### src/rtl/serial_adder.sv
// Bit-serial adder: one FA stage with a carry flop, LSB first, start/busy/done handshake.
// Result registers hold the last completed sum until the next RUN->DONE edge.

module FA (
    input  logic iA,
    input  logic iB,
    input  logic iC,
    output logic oS,
    output logic oC
);
    assign oS = iA ^ iB ^ iC;
    assign oC = (iA & iB) | (iC & (iA ^ iB));
endmodule

module serial_adder #(
    parameter int unsigned WIDTH = 8
) (
    input  logic             iClk,
    input  logic             iRst_n,
    input  logic             iStart,
    input  logic [WIDTH-1:0] iA,
    input  logic [WIDTH-1:0] iB,
    input  logic             iCin,
    output logic [WIDTH-1:0] oSum,
    output logic             oCout,
    output logic             oOvf,
    output logic             oBusy,
    output logic             oDone
);
    localparam int unsigned CW = $clog2(WIDTH) + 1;

    typedef enum logic [1:0] {S_IDLE, S_RUN, S_DONE} state_t;

    state_t           state_q;
    logic [WIDTH-1:0] a_q, b_q, sh_q, sh_d;
    logic             carry_q;
    logic [CW-1:0]    cnt_q;
    logic [WIDTH-1:0] sum_q;
    logic             cout_q, ovf_q, busy_q, done_q;
    logic             fa_s, fa_c;

    FA u_fa (
        .iA (a_q[0]),
        .iB (b_q[0]),
        .iC (carry_q),
        .oS (fa_s),
        .oC (fa_c)
    );

    // Sum enters at the MSB so that after WIDTH shifts bit i holds sum bit i.
    always_comb begin
        sh_d = {fa_s, sh_q[WIDTH-1:1]};
    end

    always_ff @(posedge iClk or negedge iRst_n) begin
        if (!iRst_n) begin
            state_q <= S_IDLE;
            a_q     <= '0;
            b_q     <= '0;
            sh_q    <= '0;
            carry_q <= 1'b0;
            cnt_q   <= '0;
            sum_q   <= '0;
            cout_q  <= 1'b0;
            ovf_q   <= 1'b0;
            busy_q  <= 1'b0;
            done_q  <= 1'b0;
        end else begin
            case (state_q)
                S_IDLE: begin
                    done_q <= 1'b0;
                    if (iStart) begin
                        a_q     <= iA;
                        b_q     <= iB;
                        carry_q <= iCin;
                        cnt_q   <= '0;
                        sh_q    <= '0;
                        busy_q  <= 1'b1;
                        state_q <= S_RUN;
                    end
                end
                S_RUN: begin
                    a_q     <= {1'b0, a_q[WIDTH-1:1]};
                    b_q     <= {1'b0, b_q[WIDTH-1:1]};
                    sh_q    <= sh_d;
                    carry_q <= fa_c;
                    cnt_q   <= cnt_q + 1'b1;
                    // carry_q here is the carry into the MSB
                    if (cnt_q == CW'(WIDTH - 1)) begin
                        sum_q   <= sh_d;
                        cout_q  <= fa_c;
                        ovf_q   <= carry_q ^ fa_c;
                        busy_q  <= 1'b0;
                        done_q  <= 1'b1;
                        state_q <= S_DONE;
                    end
                end
                S_DONE: begin
                    done_q  <= 1'b0;
                    state_q <= S_IDLE;
                end
                default: begin
                    busy_q  <= 1'b0;
                    done_q  <= 1'b0;
                    state_q <= S_IDLE;
                end
            endcase
        end
    end

    assign oSum  = sum_q;
    assign oCout = cout_q;
    assign oOvf  = ovf_q;
    assign oBusy = busy_q;
    assign oDone = done_q;
endmodule

### config.mk
export PLATFORM = asap7
export DESIGN_NAME = serial_adder
export DESIGN_NICKNAME = d
export VERILOG_FILES = /design/src/rtl/serial_adder.sv
export SDC_FILE = /design/constraint.sdc
export NUM_CORES = 1
export LEC_CHECK = 0
export BUFFER_PORTS_ARGS = -buffer_cell BUFx2_ASAP7_75t_R
export CAP_MARGIN = 30
export CORE_MARGIN = 1
export CORE_UTILIZATION = 50
export CORNER = WC
export CTS_CLUSTER_SIZE = 20
export DETAILED_ROUTE_END_ITERATION = 6
export GPL_ROUTABILITY_DRIVEN = 0
export HOLD_SLACK_MARGIN = 6.0
export PLACE_DENSITY = 0.84
export SYNTH_ARGS = -nofsm -noshare
export SYNTH_HDL_FRONTEND = slang
export SYNTH_SLANG_ARGS = --single-unit
### constraint.sdc
# times in ps, capacitances in fF
create_clock -name iClk -period 370 [get_ports iClk]
set_input_delay 18.5 -clock iClk [delete_from_list [all_inputs] [get_ports iClk]]
set_output_delay 18.5 -clock iClk [all_outputs]
set_load 5 [all_outputs]
==> flow_results.xml, run 1 <==
<?xml version="1.0" encoding="UTF-8"?>
<metrics>
  <group name="global_routing">
    <metric name="globalRouteTotalUtil" unit="%">7.361</metric>
    <metric name="remaining_global_route_overflow" unit="">0</metric>
    <metric name="first_global_vias" unit="">2076</metric>
    <metric name="grt_start_max_net_pins" unit="">25</metric>
    <metric name="grt_first_pass_wirelength" unit="um">927</metric>
  </group>
  <group name="placement">
    <metric name="place_worst_setup_slack" unit="ps">1.503</metric>
    <metric name="hpwlAfterDp" unit="um">385.9</metric>
    <metric name="detailed_place.area" unit="um^2">35.47</metric>
    <metric name="number_of_i_o_port_buffers" unit="">31</metric>
    <metric name="dp.cells" unit="">318</metric>
  </group>
  <group name="sta">
    <metric name="setup_viol" unit="">0</metric>
    <metric name="final_cycle_share" unit="%">96.97</metric>
    <metric name="final.min_clock_period" unit="ps">358.8</metric>
    <metric name="timing.max_slew.rel_slack" unit="%">60.56</metric>
    <metric name="rsz_0062_raised_after_global_routing" unit="">no</metric>
    <metric name="hold_ws" unit="ps">9.409</metric>
    <metric name="finalHoldViolCount" unit="">0</metric>
    <metric name="setup_ws" unit="ps">11.21</metric>
    <metric name="tns" unit="ps">0</metric>
    <metric name="drv_slew" unit="">0</metric>
    <metric name="worst_clock_skew" unit="ps">10.51</metric>
    <metric name="fmax" unit="GHz">2.787</metric>
    <metric name="timing_worst_slew_pin_value" unit="ps">126.2</metric>
  </group>
  <group name="pwr">
    <metric name="power_density" unit="nW/um^2">15060</metric>
    <metric name="total_switching_power" unit="mW">0.2279</metric>
    <metric name="worst_ir_drop_vdd" unit="mV">3.703</metric>
    <metric name="power.switching_fraction" unit="%">38.54</metric>
    <metric name="sequentialPowerShare" unit="%">36.6</metric>
    <metric name="post-layout-total-power" unit="mW">0.5912</metric>
    <metric name="p_comb_share" unit="%">52.6</metric>
    <metric name="cell_internal_power" unit="mW">0.3630</metric>
    <metric name="p_leak" unit="nW">347.7</metric>
    <metric name="power_frac_clock" unit="%">10.8</metric>
  </group>
  <group name="synth">
    <metric name="synthesis.instances" unit="">189</metric>
    <metric name="syn-mean-instance-area" unit="um^2">0.1581</metric>
    <metric name="synth.lib_cells_used.distinct" unit="">27</metric>
    <metric name="yosys_warnings" unit="">1</metric>
    <metric name="synth.cell_area" unit="um^2">29.89</metric>
    <metric name="synth-seq-area-share" unit="%">53.27</metric>
    <metric name="ys_dominant_reg_cell" unit="">DFFASRHQNx1_ASAP7_75t_R</metric>
    <metric name="synth-seq-cells" unit="">42</metric>
    <metric name="async_flop_share" unit="%">100.0</metric>
  </group>
  <group name="setup_path">
    <metric name="cpPeakStageDelay" unit="ps">107</metric>
    <metric name="setup.worst_path.class" unit="">flop to flop</metric>
    <metric name="sort_of_element_at_the_start_of_the_critical_path" unit="">flop</metric>
    <metric name="path_cells" unit="">OR3x1, OR4x2, BUFx6f, AND2x4, AOI21x1</metric>
    <metric name="cp_max_fo" unit="">13</metric>
    <metric name="crit_arrival" unit="ps">407</metric>
    <metric name="critPathSlowestCell" unit="">DFFASRHQNx1_ASAP7_75t_R</metric>
    <metric name="endpoint_kind" unit="">flop</metric>
    <metric name="worstRegToRegCells" unit="">5</metric>
    <metric name="required" unit="ps">418</metric>
  </group>
  <group name="finish">
    <metric name="layout.cells.non_filler" unit="">365</metric>
    <metric name="finish.utilization" unit="%">67.71</metric>
    <metric name="layout-area-overhead-vs-synth" unit="%">31.32</metric>
    <metric name="antenna-diode-count" unit="">0</metric>
    <metric name="finish.net_count" unit="">329</metric>
    <metric name="layout.cells.most_common" unit="">BUFx2_ASAP7_75t_R</metric>
    <metric name="finalInstanceArea" unit="um^2">39.25</metric>
    <metric name="layout_common_cells" unit="">BUFx2_ASAP7_75t_R, DFFASRHQNx1_ASAP7_75t_R, TIEHIx1_ASAP7_75t_R</metric>
    <metric name="fraction_of_layout_cells_with_a_size_suffix_above_1" unit="%">40.78</metric>
  </group>
  <group name="floorplanning">
    <metric name="die_width" unit="um">9.731</metric>
    <metric name="initial_utilization" unit="%">51.56</metric>
    <metric name="dieHeight" unit="um">9.731</metric>
    <metric name="core_area" unit="um^2">57.97</metric>
    <metric name="placementRows" unit="">28</metric>
    <metric name="io_pins" unit="">32</metric>
    <metric name="die-area" unit="um^2">94.69</metric>
  </group>
  <group name="route">
    <metric name="drt-pass1-iter-count" unit="">4</metric>
    <metric name="finalWirelength" unit="um">548</metric>
    <metric name="avgViaCountPerCell" unit="">5.901</metric>
    <metric name="detailroute.via_count" unit="">2154</metric>
    <metric name="wl_per_cell" unit="um">1.501</metric>
    <metric name="drt_iter0_markers" unit="">14</metric>
    <metric name="antenna_violating_nets_post_route" unit="">0</metric>
    <metric name="drcViolationCount" unit="">0</metric>
  </group>
  <group name="min_path">
    <metric name="holdPathStages" unit="">5</metric>
    <metric name="class_of_the_tightest_hold_or_removal_check" unit="">input port to flop</metric>
  </group>
  <group name="clock_network">
    <metric name="cts_made_buffers" unit="">5</metric>
    <metric name="cts_root_buffer" unit="">BUFx2_ASAP7_75t_R</metric>
    <metric name="tritoncts_clock_tree" unit="">built</metric>
    <metric name="path_clk_slew" unit="ps">63</metric>
    <metric name="clockBufferDepth" unit="">2</metric>
    <metric name="cts.sinks" unit="">42</metric>
    <metric name="post_cts_gate_resize_count" unit="">0</metric>
    <metric name="cts-htree-levels" unit="">2</metric>
    <metric name="clk_latency" unit="ps">83</metric>
  </group>
  <group name="status">
    <metric name="status" unit="">finished clean</metric>
  </group>
  <group name="flow_run">
    <metric name="timing.max_cap.violations" unit="">0</metric>
  </group>
</metrics>
sequential cells by signal (all words and copies together) (netlist names):
| signal | count |
|---|---|
| state_q | 2 |
| oSum | 8 |
| sh_q | 7 |
| carry_q | 1 |
| a_q | 8 |
| oCout | 1 |
| oOvf | 1 |
| oDone | 1 |
| b_q | 8 |
| cnt_q | 4 |
| oBusy | 1 |
repair_timing:
item / CTS / global route
hold buffers: 30 / 7
endpoints found under the setup margin: 19 / 0
endpoints found under the hold margin: 38 / 7
setup buffers: 2 / 0
synth_stat cells, types with 2 or more instances:
cell type	number	area, um^2
AO221x1_ASAP7_75t_R	2	0.2916
AO22x1_ASAP7_75t_R	3	0.3937
OA21x2_ASAP7_75t_R	6	0.6124
INVx1_ASAP7_75t_R	34	1.487
OAI21x1_ASAP7_75t_R	3	0.3499
BUFx2_ASAP7_75t_R	7	0.5103
BUFx6f_ASAP7_75t_R	2	0.2916
AOI21x1_ASAP7_75t_R	23	2.683
OAI22x1_ASAP7_75t_R	7	1.021
NAND2x1_ASAP7_75t_R	3	0.2624
AND2x4_ASAP7_75t_R	6	0.8748
AO21x1_ASAP7_75t_R	5	0.4374
OR3x1_ASAP7_75t_R	15	1.312
DFFASRHQNx1_ASAP7_75t_R	42	15.92
OA211x2_ASAP7_75t_R	14	1.633
AND3x1_ASAP7_75t_R	3	0.2624
AND2x2_ASAP7_75t_R	4	0.3499
path summary, 6_finish.rpt:
path / from / end / slack, ps
setup / recovery: cnt_q[0]$_DFFE_PN0P_ / oSum[7]$_DFFE_PN0P_ / 11
hold / removal: iA[1] / a_q[1]$_DFFE_PN0P_ / 9
setup reg to reg: cnt_q[0]$_DFFE_PN0P_ / oSum[7]$_DFFE_PN0P_ / 11
hold reg to reg: a_q[6]$_DFFE_PN0P_ / a_q[6]$_DFFE_PN0P_ / 80
max in group asynchronous: iRst_n / oSum[5]$_DFFE_PN0P_ / 312
min in group asynchronous: iRst_n / a_q[1]$_DFFE_PN0P_ / 10
metal layers:
metal  part of all wire, %  track usage, %  wire length [um]  vias to the layer above
M7                       0               0                 0                        -
M6                       0               0                 0                        0
M5                     2.6           2.243                14                        0
M4                     8.8           2.741                48                       15
M3                      54           15.34               295                      127
M2                      34           15.48               189                     1190
M1                       -               -                 -                      822
critical path, delay by kind of cell (launching register included):
kind	cells	cell delay (ps)
AO/OA/AOI/OAI	1	16
buffers and inverters	1	39
flip-flops	1	107
AND/OR/NAND/NOR	3	158
layout make-up:
type | count | area, um^2
repair buffers | 82 | 6.240
tie cells | 42 | 1.837
clock buffers | 7 | 0.7727
inverters | 37 | 1.720
flip-flops and latches | 42 | 15.92
multi-input cells | 98 | 11.05
clock inverters | 1 | 0.07290
well taps | 56 | 1.633
fillers | 296 | 18.72
power groups by stage:
| stage | logic, mW | clock network, mW | registers (mW) |
|---|---|---|---|
| 2_1_floorplan | 0.258 | 0 | 0.216 |
| 3_3_place_gp | 0.296 | 0 | 0.219 |
| 3_5_place_dp | 0.300 | 0 | 0.221 |
| 4_1_cts | 0.311 | 0.0643 | 0.217 |
| 5_1_grt | 0.326 | 0.0668 | 0.220 |
| 6_report | 0.311 | 0.0637 | 0.216 |
cell families (layout without fill, tap and decap cells):
family / Yosys count / count (layout) / share of synthesized area [%]
compound gates: 63 / 63 / 24.83
buf+inv: 48 / 127 / 9.610
flops: 42 / 42 / 53.27
simple gates: 33 / 33 / 10.93
fa+ha+maj: 1 / 1 / 0.6829
other cells: 1 / 42 / 0.1463
xor+xnor: 1 / 1 / 0.5366
Note: power is estimated with default switching activity, not from simulation.
==> inputs of run 2 (changes only) <==
--- a/config.mk
+++ b/config.mk
@@ -17,4 +17,6 @@
 export PLACE_DENSITY = 0.84
 export SYNTH_ARGS = -nofsm -noshare
 export SYNTH_HDL_FRONTEND = slang
+export SYNTH_HIERARCHICAL = 1
+export SYNTH_MINIMUM_KEEP_SIZE = 0
 export SYNTH_SLANG_ARGS = --single-unit
==> run 2 against run 1 <==
  * Design area shrank 3.3%
  * Die area fell by 0.82%
  * Critical path depth is the same
==> flow_results.xml, run 2 <==
<?xml version="1.0" encoding="UTF-8"?>
<metrics>
  <group name="status">
    <metric name="status" unit="">finished clean</metric>
  </group>
  <group name="sta">
    <metric name="tns" unit="ps">0</metric>
    <metric name="final.min_clock_period" unit="ps">357.5</metric>
    <metric name="timing.max_slew.rel_slack" unit="%">58.97</metric>
    <metric name="drv_slew" unit="">0</metric>
    <metric name="finalHoldViolCount" unit="">0</metric>
    <metric name="worst_clock_skew" unit="ps">9.861</metric>
    <metric name="setup_viol" unit="">0</metric>
    <metric name="timing_worst_slew_pin_value" unit="ps">131.3</metric>
    <metric name="fmax" unit="GHz">2.797</metric>
    <metric name="rsz_0062_raised_after_global_routing" unit="">no</metric>
    <metric name="final_cycle_share" unit="%">96.62</metric>
  </group>
  <group name="floorplanning">
    <metric name="die_width" unit="um">9.691</metric>
    <metric name="initial_utilization" unit="%">51.39</metric>
    <metric name="placementRows" unit="">28</metric>
    <metric name="die-area" unit="um^2">93.92</metric>
    <metric name="core_area" unit="um^2">57.56</metric>
    <metric name="io_pins" unit="">32</metric>
    <metric name="dieHeight" unit="um">9.691</metric>
  </group>
  <group name="placement">
    <metric name="detailed_place.area" unit="um^2">35.46</metric>
    <metric name="number_of_i_o_port_buffers" unit="">31</metric>
    <metric name="hpwlAfterDp" unit="um">388.4</metric>
    <metric name="dp.cells" unit="">324</metric>
  </group>
  <group name="global_routing">
    <metric name="first_global_vias" unit="">2021</metric>
    <metric name="remaining_global_route_overflow" unit="">0</metric>
    <metric name="grt_first_pass_wirelength" unit="um">899</metric>
    <metric name="grt_start_max_net_pins" unit="">23</metric>
    <metric name="globalRouteTotalUtil" unit="%">7.212</metric>
  </group>
  <group name="clock_network">
    <metric name="cts_root_buffer" unit="">BUFx2_ASAP7_75t_R</metric>
    <metric name="clk_latency" unit="ps">82</metric>
    <metric name="path_clk_slew" unit="ps">60</metric>
    <metric name="post_cts.repair.setup_buffers" unit="">0</metric>
    <metric name="cts_made_buffers" unit="">5</metric>
    <metric name="cts.sinks" unit="">42</metric>
    <metric name="clockBufferDepth" unit="">2</metric>
    <metric name="tritoncts_clock_tree" unit="">built</metric>
    <metric name="post_cts_gate_resize_count" unit="">0</metric>
    <metric name="cts.hold.buffers_added" unit="">22</metric>
    <metric name="cts-htree-levels" unit="">2</metric>
  </group>
  <group name="setup_path">
    <metric name="timing.rr.start" unit="">cnt_q[0]$_DFFE_PN0P_</metric>
    <metric name="cp_max_fo" unit="">11</metric>
    <metric name="worstRegToRegCells" unit="">5</metric>
    <metric name="crit_arrival" unit="ps">411</metric>
    <metric name="setup.worst_path.class" unit="">flop to flop</metric>
    <metric name="endpoint_kind" unit="">flop</metric>
    <metric name="sort_of_element_at_the_start_of_the_critical_path" unit="">flop</metric>
    <metric name="required" unit="ps">423</metric>
    <metric name="register_to_register_setup_slack" unit="ps">13</metric>
    <metric name="worstReg2RegEnd" unit="">oSum[5]$_DFFE_PN0P_</metric>
  </group>
  <group name="route">
    <metric name="m4_wirelength" unit="um">54</metric>
    <metric name="detailroute.via_count" unit="">2130</metric>
    <metric name="antenna_violating_nets_post_route" unit="">0</metric>
    <metric name="route.m3.wl" unit="um">270</metric>
    <metric name="top_routing_layer_in_use" unit="">M5</metric>
    <metric name="drcViolationCount" unit="">0</metric>
    <metric name="drt-pass1-iter-count" unit="">3</metric>
    <metric name="finalWirelength" unit="um">530</metric>
    <metric name="avgViaCountPerCell" unit="">6.000</metric>
    <metric name="drt_iter0_markers" unit="">37</metric>
    <metric name="wl_per_cell" unit="um">1.493</metric>
    <metric name="route.layer.m2.wl" unit="um">182</metric>
  </group>
  <group name="pwr">
    <metric name="sequentialPowerShare" unit="%">36.3</metric>
    <metric name="post-layout-total-power" unit="mW">0.5868</metric>
    <metric name="cell_internal_power" unit="mW">0.3571</metric>
    <metric name="p_comb_share" unit="%">53.2</metric>
    <metric name="power_frac_clock" unit="%">10.5</metric>
    <metric name="power.switching_fraction" unit="%">39.08</metric>
    <metric name="p_leak" unit="nW">318.3</metric>
    <metric name="total_switching_power" unit="mW">0.2293</metric>
    <metric name="worst_ir_drop_vdd" unit="mV">3.904</metric>
    <metric name="power_density" unit="nW/um^2">15460</metric>
  </group>
  <group name="synth">
    <metric name="synth-seq-cells" unit="">42</metric>
    <metric name="synthAdderAreaFrac" unit="%">0.6900</metric>
    <metric name="yosys_top_cell_area_share" unit="%">53.82</metric>
    <metric name="synthDominantAreaCellType" unit="">DFFASRHQNx1_ASAP7_75t_R</metric>
    <metric name="synth-compound-area-share" unit="%">24.94</metric>
    <metric name="synth.cells.most_frequent" unit="">DFFASRHQNx1_ASAP7_75t_R, INVx1_ASAP7_75t_R, AOI21x1_ASAP7_75t_R</metric>
    <metric name="yosysMostFrequentCell" unit="">DFFASRHQNx1_ASAP7_75t_R</metric>
    <metric name="synth-seq-area-share" unit="%">53.82</metric>
    <metric name="ys_dominant_reg_cell" unit="">DFFASRHQNx1_ASAP7_75t_R</metric>
    <metric name="synthesis.instances" unit="">195</metric>
    <metric name="synth.cell_area" unit="um^2">29.58</metric>
    <metric name="syn-mean-instance-area" unit="um^2">0.1517</metric>
    <metric name="async_flop_share" unit="%">100.0</metric>
    <metric name="synth-xor-area-share" unit="%">0.5421</metric>
    <metric name="largest_family_of_logic_cells_by_synthesized_area" unit="">compound AO/OA/AOI/OAI gates</metric>
    <metric name="yosys_warnings" unit="">33</metric>
    <metric name="synth-simple-area-share" unit="%">10.40</metric>
    <metric name="synthTopCellsByArea" unit="">DFFASRHQNx1_ASAP7_75t_R, AOI21x1_ASAP7_75t_R, OA211x2_ASAP7_75t_R</metric>
    <metric name="synth.lib_cells_used.distinct" unit="">24</metric>
  </group>
  <group name="flow_run">
    <metric name="timing.max_cap.violations" unit="">0</metric>
  </group>
  <group name="min_path">
    <metric name="holdPathStages" unit="">5</metric>
    <metric name="timing.hold.worst.start" unit="">iB[4]</metric>
    <metric name="hold_end" unit="">b_q[4]$_DFFE_PN0P_</metric>
    <metric name="class_of_the_tightest_hold_or_removal_check" unit="">input port to flop</metric>
  </group>
  <group name="finish">
    <metric name="layout-area-overhead-vs-synth" unit="%">28.34</metric>
    <metric name="fraction_of_layout_cells_with_a_size_suffix_above_1" unit="%">38.13</metric>
    <metric name="finish.net_count" unit="">319</metric>
    <metric name="finalInstanceArea" unit="um^2">37.97</metric>
    <metric name="antenna-diode-count" unit="">0</metric>
    <metric name="layout.cells.non_filler" unit="">355</metric>
    <metric name="layout_common_cells" unit="">BUFx2_ASAP7_75t_R, DFFASRHQNx1_ASAP7_75t_R, TIEHIx1_ASAP7_75t_R</metric>
    <metric name="layout.cells.most_common" unit="">BUFx2_ASAP7_75t_R</metric>
  </group>
</metrics>
[run 2: cell count changes in the layout (fill, tap and decap cells not counted), moves of 2 or more]
| cell | delta |
|---|---|
| OR2x2_ASAP7_75t_R | +2 |
| INVx1_ASAP7_75t_R | +2 |
| AOI21x1_ASAP7_75t_R | -2 |
| AND2x4_ASAP7_75t_R | -6 |
| BUFx2_ASAP7_75t_R | -13 |
| AO32x1_ASAP7_75t_R | +2 |
| AND2x2_ASAP7_75t_R | +7 |
[run 2: cell type report]
class                      instances  area [um^2]
tie                               42        1.837
clock inverter                     1      0.08748
fill                             300        19.60
multi-input combinational        100        10.82
sequential                        42        15.92
tap                               56        1.633
inverter                          39        1.779
timing repair buffer              68        5.147
clock buffer                       7       0.7436
[run 2: power groups by stage]
stage | combinational [mW] | clock (mW) | sequential [mW]
2_1_floorplan | 0.262 | 0 | 0.214
6_report | 0.312 | 0.0617 | 0.213
3_5_place_dp | 0.308 | 0 | 0.216
5_1_grt | 0.328 | 0.0649 | 0.216
4_1_cts | 0.312 | 0.0621 | 0.213
3_3_place_gp | 0.303 | 0 | 0.215
[run 2: through the flow]
step | utilization (%) | setup WS (ps) | hold WS [ps]
floorplan | - | 0.2525 | -9.748
global placement | 61.60 | 26.83 | 46.52
detailed placement | 61.60 | 18.33 | 47.51
CTS | 65.83 | 8.802 | 6.865
global route | 65.96 | 0.4495 | 6.263
finish | 65.96 | 12.52 | 9.496
[run 2: cells by family after synthesis]
| kind of cell | count (synthesis) |
|---|---|
| AND/OR/NAND/NOR | 35 |
| flip-flops | 42 |
| XOR/XNOR | 1 |
| buffers and inverters | 52 |
| other | 1 |
| adder cells (fa/ha/maj) | 1 |
| AO/OA/AOI/OAI | 63 |
[run 2: worst max path at each step]
stage,startpoint,endpoint,slack (ps)
global placement,cnt_q[0]$_DFFE_PN0P_,oSum[3]$_DFFE_PN0P_,27
global route,cnt_q[2]$_DFFE_PN0P_,oSum[5]$_DFFE_PN0P_,0.4
CTS,cnt_q[0]$_DFFE_PN0P_,oSum[5]$_DFFE_PN0P_,9
finish,cnt_q[0]$_DFFE_PN0P_,oSum[5]$_DFFE_PN0P_,13
floorplan,cnt_q[0]$_DFFE_PN0P_,oSum[1]$_DFFE_PN0P_,0.3
detailed placement,cnt_q[0]$_DFFE_PN0P_,oSum[5]$_DFFE_PN0P_,18
[run 2: metal layers]
layer / track usage (%) / vias up
M5: 2.858 / 0
M3: 14.67 / 148
M6: 0 / 0
M7: 0 / -
M2: 16.04 / 1149
M4: 1.687 / 26
M1: - / 807
[run 2: critical path, stage by stage (launching register included)]
cell and delay [ps]:
DFFASRHQNx1_ASAP7_75t_R 104, OR3x1_ASAP7_75t_R 58, OR4x1_ASAP7_75t_R 66, BUFx3_ASAP7_75t_R 44
AND2x2_ASAP7_75t_R 38, AOI21x1_ASAP7_75t_R 18
==> inputs of run 3 (changes only) <==
--- a/config.mk
+++ b/config.mk
@@ -7,14 +7,16 @@
 export LEC_CHECK = 0
 export BUFFER_PORTS_ARGS = -buffer_cell BUFx2_ASAP7_75t_R
 export CAP_MARGIN = 30
+export CELL_PAD_IN_SITES_DETAIL_PLACEMENT = 0
+export CELL_PAD_IN_SITES_GLOBAL_PLACEMENT = 1
 export CORE_MARGIN = 1
-export CORE_UTILIZATION = 50
+export CORE_UTILIZATION = 42
 export CORNER = WC
 export CTS_CLUSTER_SIZE = 20
 export DETAILED_ROUTE_END_ITERATION = 6
 export GPL_ROUTABILITY_DRIVEN = 0
 export HOLD_SLACK_MARGIN = 6.0
-export PLACE_DENSITY = 0.84
+export PLACE_DENSITY = 0.86
 export SYNTH_ARGS = -nofsm -noshare
 export SYNTH_HDL_FRONTEND = slang
 export SYNTH_HIERARCHICAL = 1
==> run 3 against run 2 <==
  * Hold slack worse by 1.3 ps
  * Non-clock buffer count up 5
  * Fmax up 0.35%
  * Critical path type unchanged
  * Largest power group unchanged
  * Via count unchanged
  * Power down 2.1%
  * Design area up 0.69%
  * Critical path depth unchanged
==> flow_results.xml, run 3 (same netlist as run 2, synthesis figures left out) <==
<?xml version="1.0" encoding="UTF-8"?>
<metrics>
  <group name="flow_run">
    <metric name="timing.max_cap.violations" unit="">0</metric>
  </group>
  <group name="clock_network">
    <metric name="clk_latency" unit="ps">83</metric>
    <metric name="cts_root_buffer" unit="">BUFx2_ASAP7_75t_R</metric>
    <metric name="cts-htree-levels" unit="">2</metric>
    <metric name="clockBufferDepth" unit="">2</metric>
    <metric name="cts.sinks" unit="">42</metric>
    <metric name="tritoncts_clock_tree" unit="">built</metric>
    <metric name="cts_made_buffers" unit="">5</metric>
    <metric name="path_clk_slew" unit="ps">61</metric>
  </group>
  <group name="placement">
    <metric name="number_of_i_o_port_buffers" unit="">31</metric>
    <metric name="place_worst_setup_slack" unit="ps">11.57</metric>
    <metric name="hpwlAfterDp" unit="um">376.6</metric>
  </group>
  <group name="pwr">
    <metric name="p_leak" unit="nW">318.4</metric>
    <metric name="worst_ir_drop_vdd" unit="mV">3.668</metric>
    <metric name="power_density" unit="nW/um^2">15020</metric>
  </group>
  <group name="global_routing">
    <metric name="grt_util_m2" unit="%">14.68</metric>
    <metric name="globalRoutem4Util" unit="%">1.626</metric>
    <metric name="grt_start_max_net_pins" unit="">37</metric>
    <metric name="globalRouteTotalUtil" unit="%">6.515</metric>
    <metric name="grt_use_m3" unit="%">12.84</metric>
    <metric name="first_global_vias" unit="">2076</metric>
    <metric name="global_route.peak_usage_layer" unit="">M2</metric>
    <metric name="remaining_global_route_overflow" unit="">0</metric>
    <metric name="grt_first_pass_wirelength" unit="um">914</metric>
  </group>
  <group name="finish">
    <metric name="fraction_of_layout_cells_with_a_size_suffix_above_1" unit="%">39.47</metric>
    <metric name="combined_flip_flop_and_latch_cell_area" unit="um^2">15.92</metric>
    <metric name="layout_common_cells" unit="">BUFx2_ASAP7_75t_R, DFFASRHQNx1_ASAP7_75t_R, TIEHIx1_ASAP7_75t_R</metric>
    <metric name="antenna-diode-count" unit="">0</metric>
    <metric name="layout-area-overhead-vs-synth" unit="%">29.23</metric>
    <metric name="finish.net_count" unit="">324</metric>
    <metric name="fillerInstances" unit="">389</metric>
    <metric name="multiInputGateArea" unit="um^2">10.82</metric>
    <metric name="layout.cells.most_common" unit="">BUFx2_ASAP7_75t_R</metric>
  </group>
  <group name="min_path">
    <metric name="class_of_the_tightest_hold_or_removal_check" unit="">input port to flop</metric>
  </group>
  <group name="route">
    <metric name="antenna_violating_nets_post_route" unit="">0</metric>
    <metric name="detailroute.via_count" unit="">2130</metric>
    <metric name="drcViolationCount" unit="">0</metric>
    <metric name="wl_per_cell" unit="um">1.453</metric>
    <metric name="finalWirelength" unit="um">529</metric>
    <metric name="drt_iter0_markers" unit="">65</metric>
    <metric name="avgViaCountPerCell" unit="">5.852</metric>
    <metric name="drt-pass1-iter-count" unit="">3</metric>
  </group>
  <group name="floorplanning">
    <metric name="core_area" unit="um^2">67.36</metric>
    <metric name="io_pins" unit="">32</metric>
    <metric name="initial_utilization" unit="%">43.92</metric>
    <metric name="dieHeight" unit="um">10.39</metric>
    <metric name="die_width" unit="um">10.39</metric>
    <metric name="die-area" unit="um^2">108.0</metric>
    <metric name="placementRows" unit="">30</metric>
  </group>
  <group name="status">
    <metric name="status" unit="">finished clean</metric>
  </group>
  <group name="sta">
    <metric name="tns" unit="ps">0</metric>
    <metric name="fmax" unit="GHz">2.807</metric>
    <metric name="timing.max_slew.rel_slack" unit="%">50.44</metric>
    <metric name="hold_ws" unit="ps">8.204</metric>
    <metric name="timing_worst_slew_pin_value" unit="ps">158.6</metric>
    <metric name="worst_clock_skew" unit="ps">9.331</metric>
    <metric name="drv_slew" unit="">0</metric>
    <metric name="rsz_0062_raised_after_global_routing" unit="">no</metric>
    <metric name="final.min_clock_period" unit="ps">356.2</metric>
    <metric name="finalHoldViolCount" unit="">0</metric>
    <metric name="setup_viol" unit="">0</metric>
    <metric name="setup_ws" unit="ps">13.78</metric>
    <metric name="final_cycle_share" unit="%">96.28</metric>
  </group>
  <group name="setup_path">
    <metric name="cpPeakStageDelay" unit="ps">104</metric>
    <metric name="crit_arrival" unit="ps">412</metric>
    <metric name="critical_path.n_buffers_inverters" unit="">1</metric>
    <metric name="critPathSlowestCell" unit="">DFFASRHQNx1_ASAP7_75t_R</metric>
    <metric name="required" unit="ps">425</metric>
    <metric name="cp_max_fo" unit="">11</metric>
    <metric name="critical_path.top_delay_family" unit="">simple AND/OR/NAND/NOR gates</metric>
    <metric name="path_cells" unit="">OR3x1, OR4x1, BUFx6f, AND2x2, AOI21x1</metric>
    <metric name="setup.worst_path.class" unit="">flop to flop</metric>
    <metric name="sort_of_element_at_the_start_of_the_critical_path" unit="">flop</metric>
    <metric name="endpoint_kind" unit="">flop</metric>
  </group>
</metrics>
run 3: changes by cell type in the layout (fill, tap and decap cells not counted), sizes merged:
| cell | previous run | this run |
|---|---|---|
| BUF | 75 | 78 |
| INV | 40 | 42 |
run 3: path summary, 6_finish.rpt:
check / from / to / slack [ps] / depth (start not counted)
setup reg to reg: cnt_q[0]$_DFFE_PN0P_ / oSum[4]$_DFFE_PN0P_ / 14 / 5
min in group asynchronous: iRst_n / b_q[5]$_DFFE_PN0P_ / 14 / 5
hold reg to reg: sh_q[7]$_DFFE_PN0P_ / sh_q[6]$_DFFE_PN0P_ / 71 / 1
hold / removal: iA[1] / a_q[1]$_DFFE_PN0P_ / 8 / 5
setup / recovery: cnt_q[0]$_DFFE_PN0P_ / oSum[4]$_DFFE_PN0P_ / 14 / 5
max in group asynchronous: iRst_n / cnt_q[0]$_DFFE_PN0P_ / 277 / 5
run 3: area by class of cell:
cell class,instances,share of cell area (%)
sequential,42,41.65
multi-input combinational,100,28.30
timing repair buffer,73,14.38
tie,42,4.805
inverter,39,4.691
tap,60,4.577
clock buffer,5,0.9535
clock inverter,3,0.6484
run 3: report_power, final:
group | internal (mW) | total (mW) | switching (mW)
logic | 0.152 | 0.312 | 0.160
clock network | 0.0144 | 0.0501 | 0.0357
registers | 0.177 | 0.212 | 0.0341
total | 0.344 | 0.574 | 0.230
run 3: metal layers:
metal	vias to the layer above	routed length, um
M1	817	-
M2	1173	196
M3	113	266
M4	27	42
M5	0	23
M6	0	0
M7	-	0
run 3: worst min-delay path, delay by kind of cell:
| kind | cells | cell delay, ps |
|---|---|---|
| buffers and inverters | 3 | 59 |
| AOI/OAI and AO/OA | 2 | 47 |
run 3: what timing repair did:
action | CTS | global route
setup buffers | 0 | 1
hold endpoints to repair | 59 | 3
hold buffers | 25 | 3
setup endpoints to repair | 0 | 9
gates resized for setup | 0 | 4
run 3: stage by stage:
stage	std cells	util [%]	instance area [um^2]	power (mW)
after floorplan	236	-	31.39	0.4764
after global placement	327	52.53	35.39	0.5162
after detailed placement	327	52.53	35.39	0.5212
after CTS	360	56.15	37.82	0.5735
after global routing	364	56.75	38.23	0.5987
final	364	56.75	38.23	0.5742
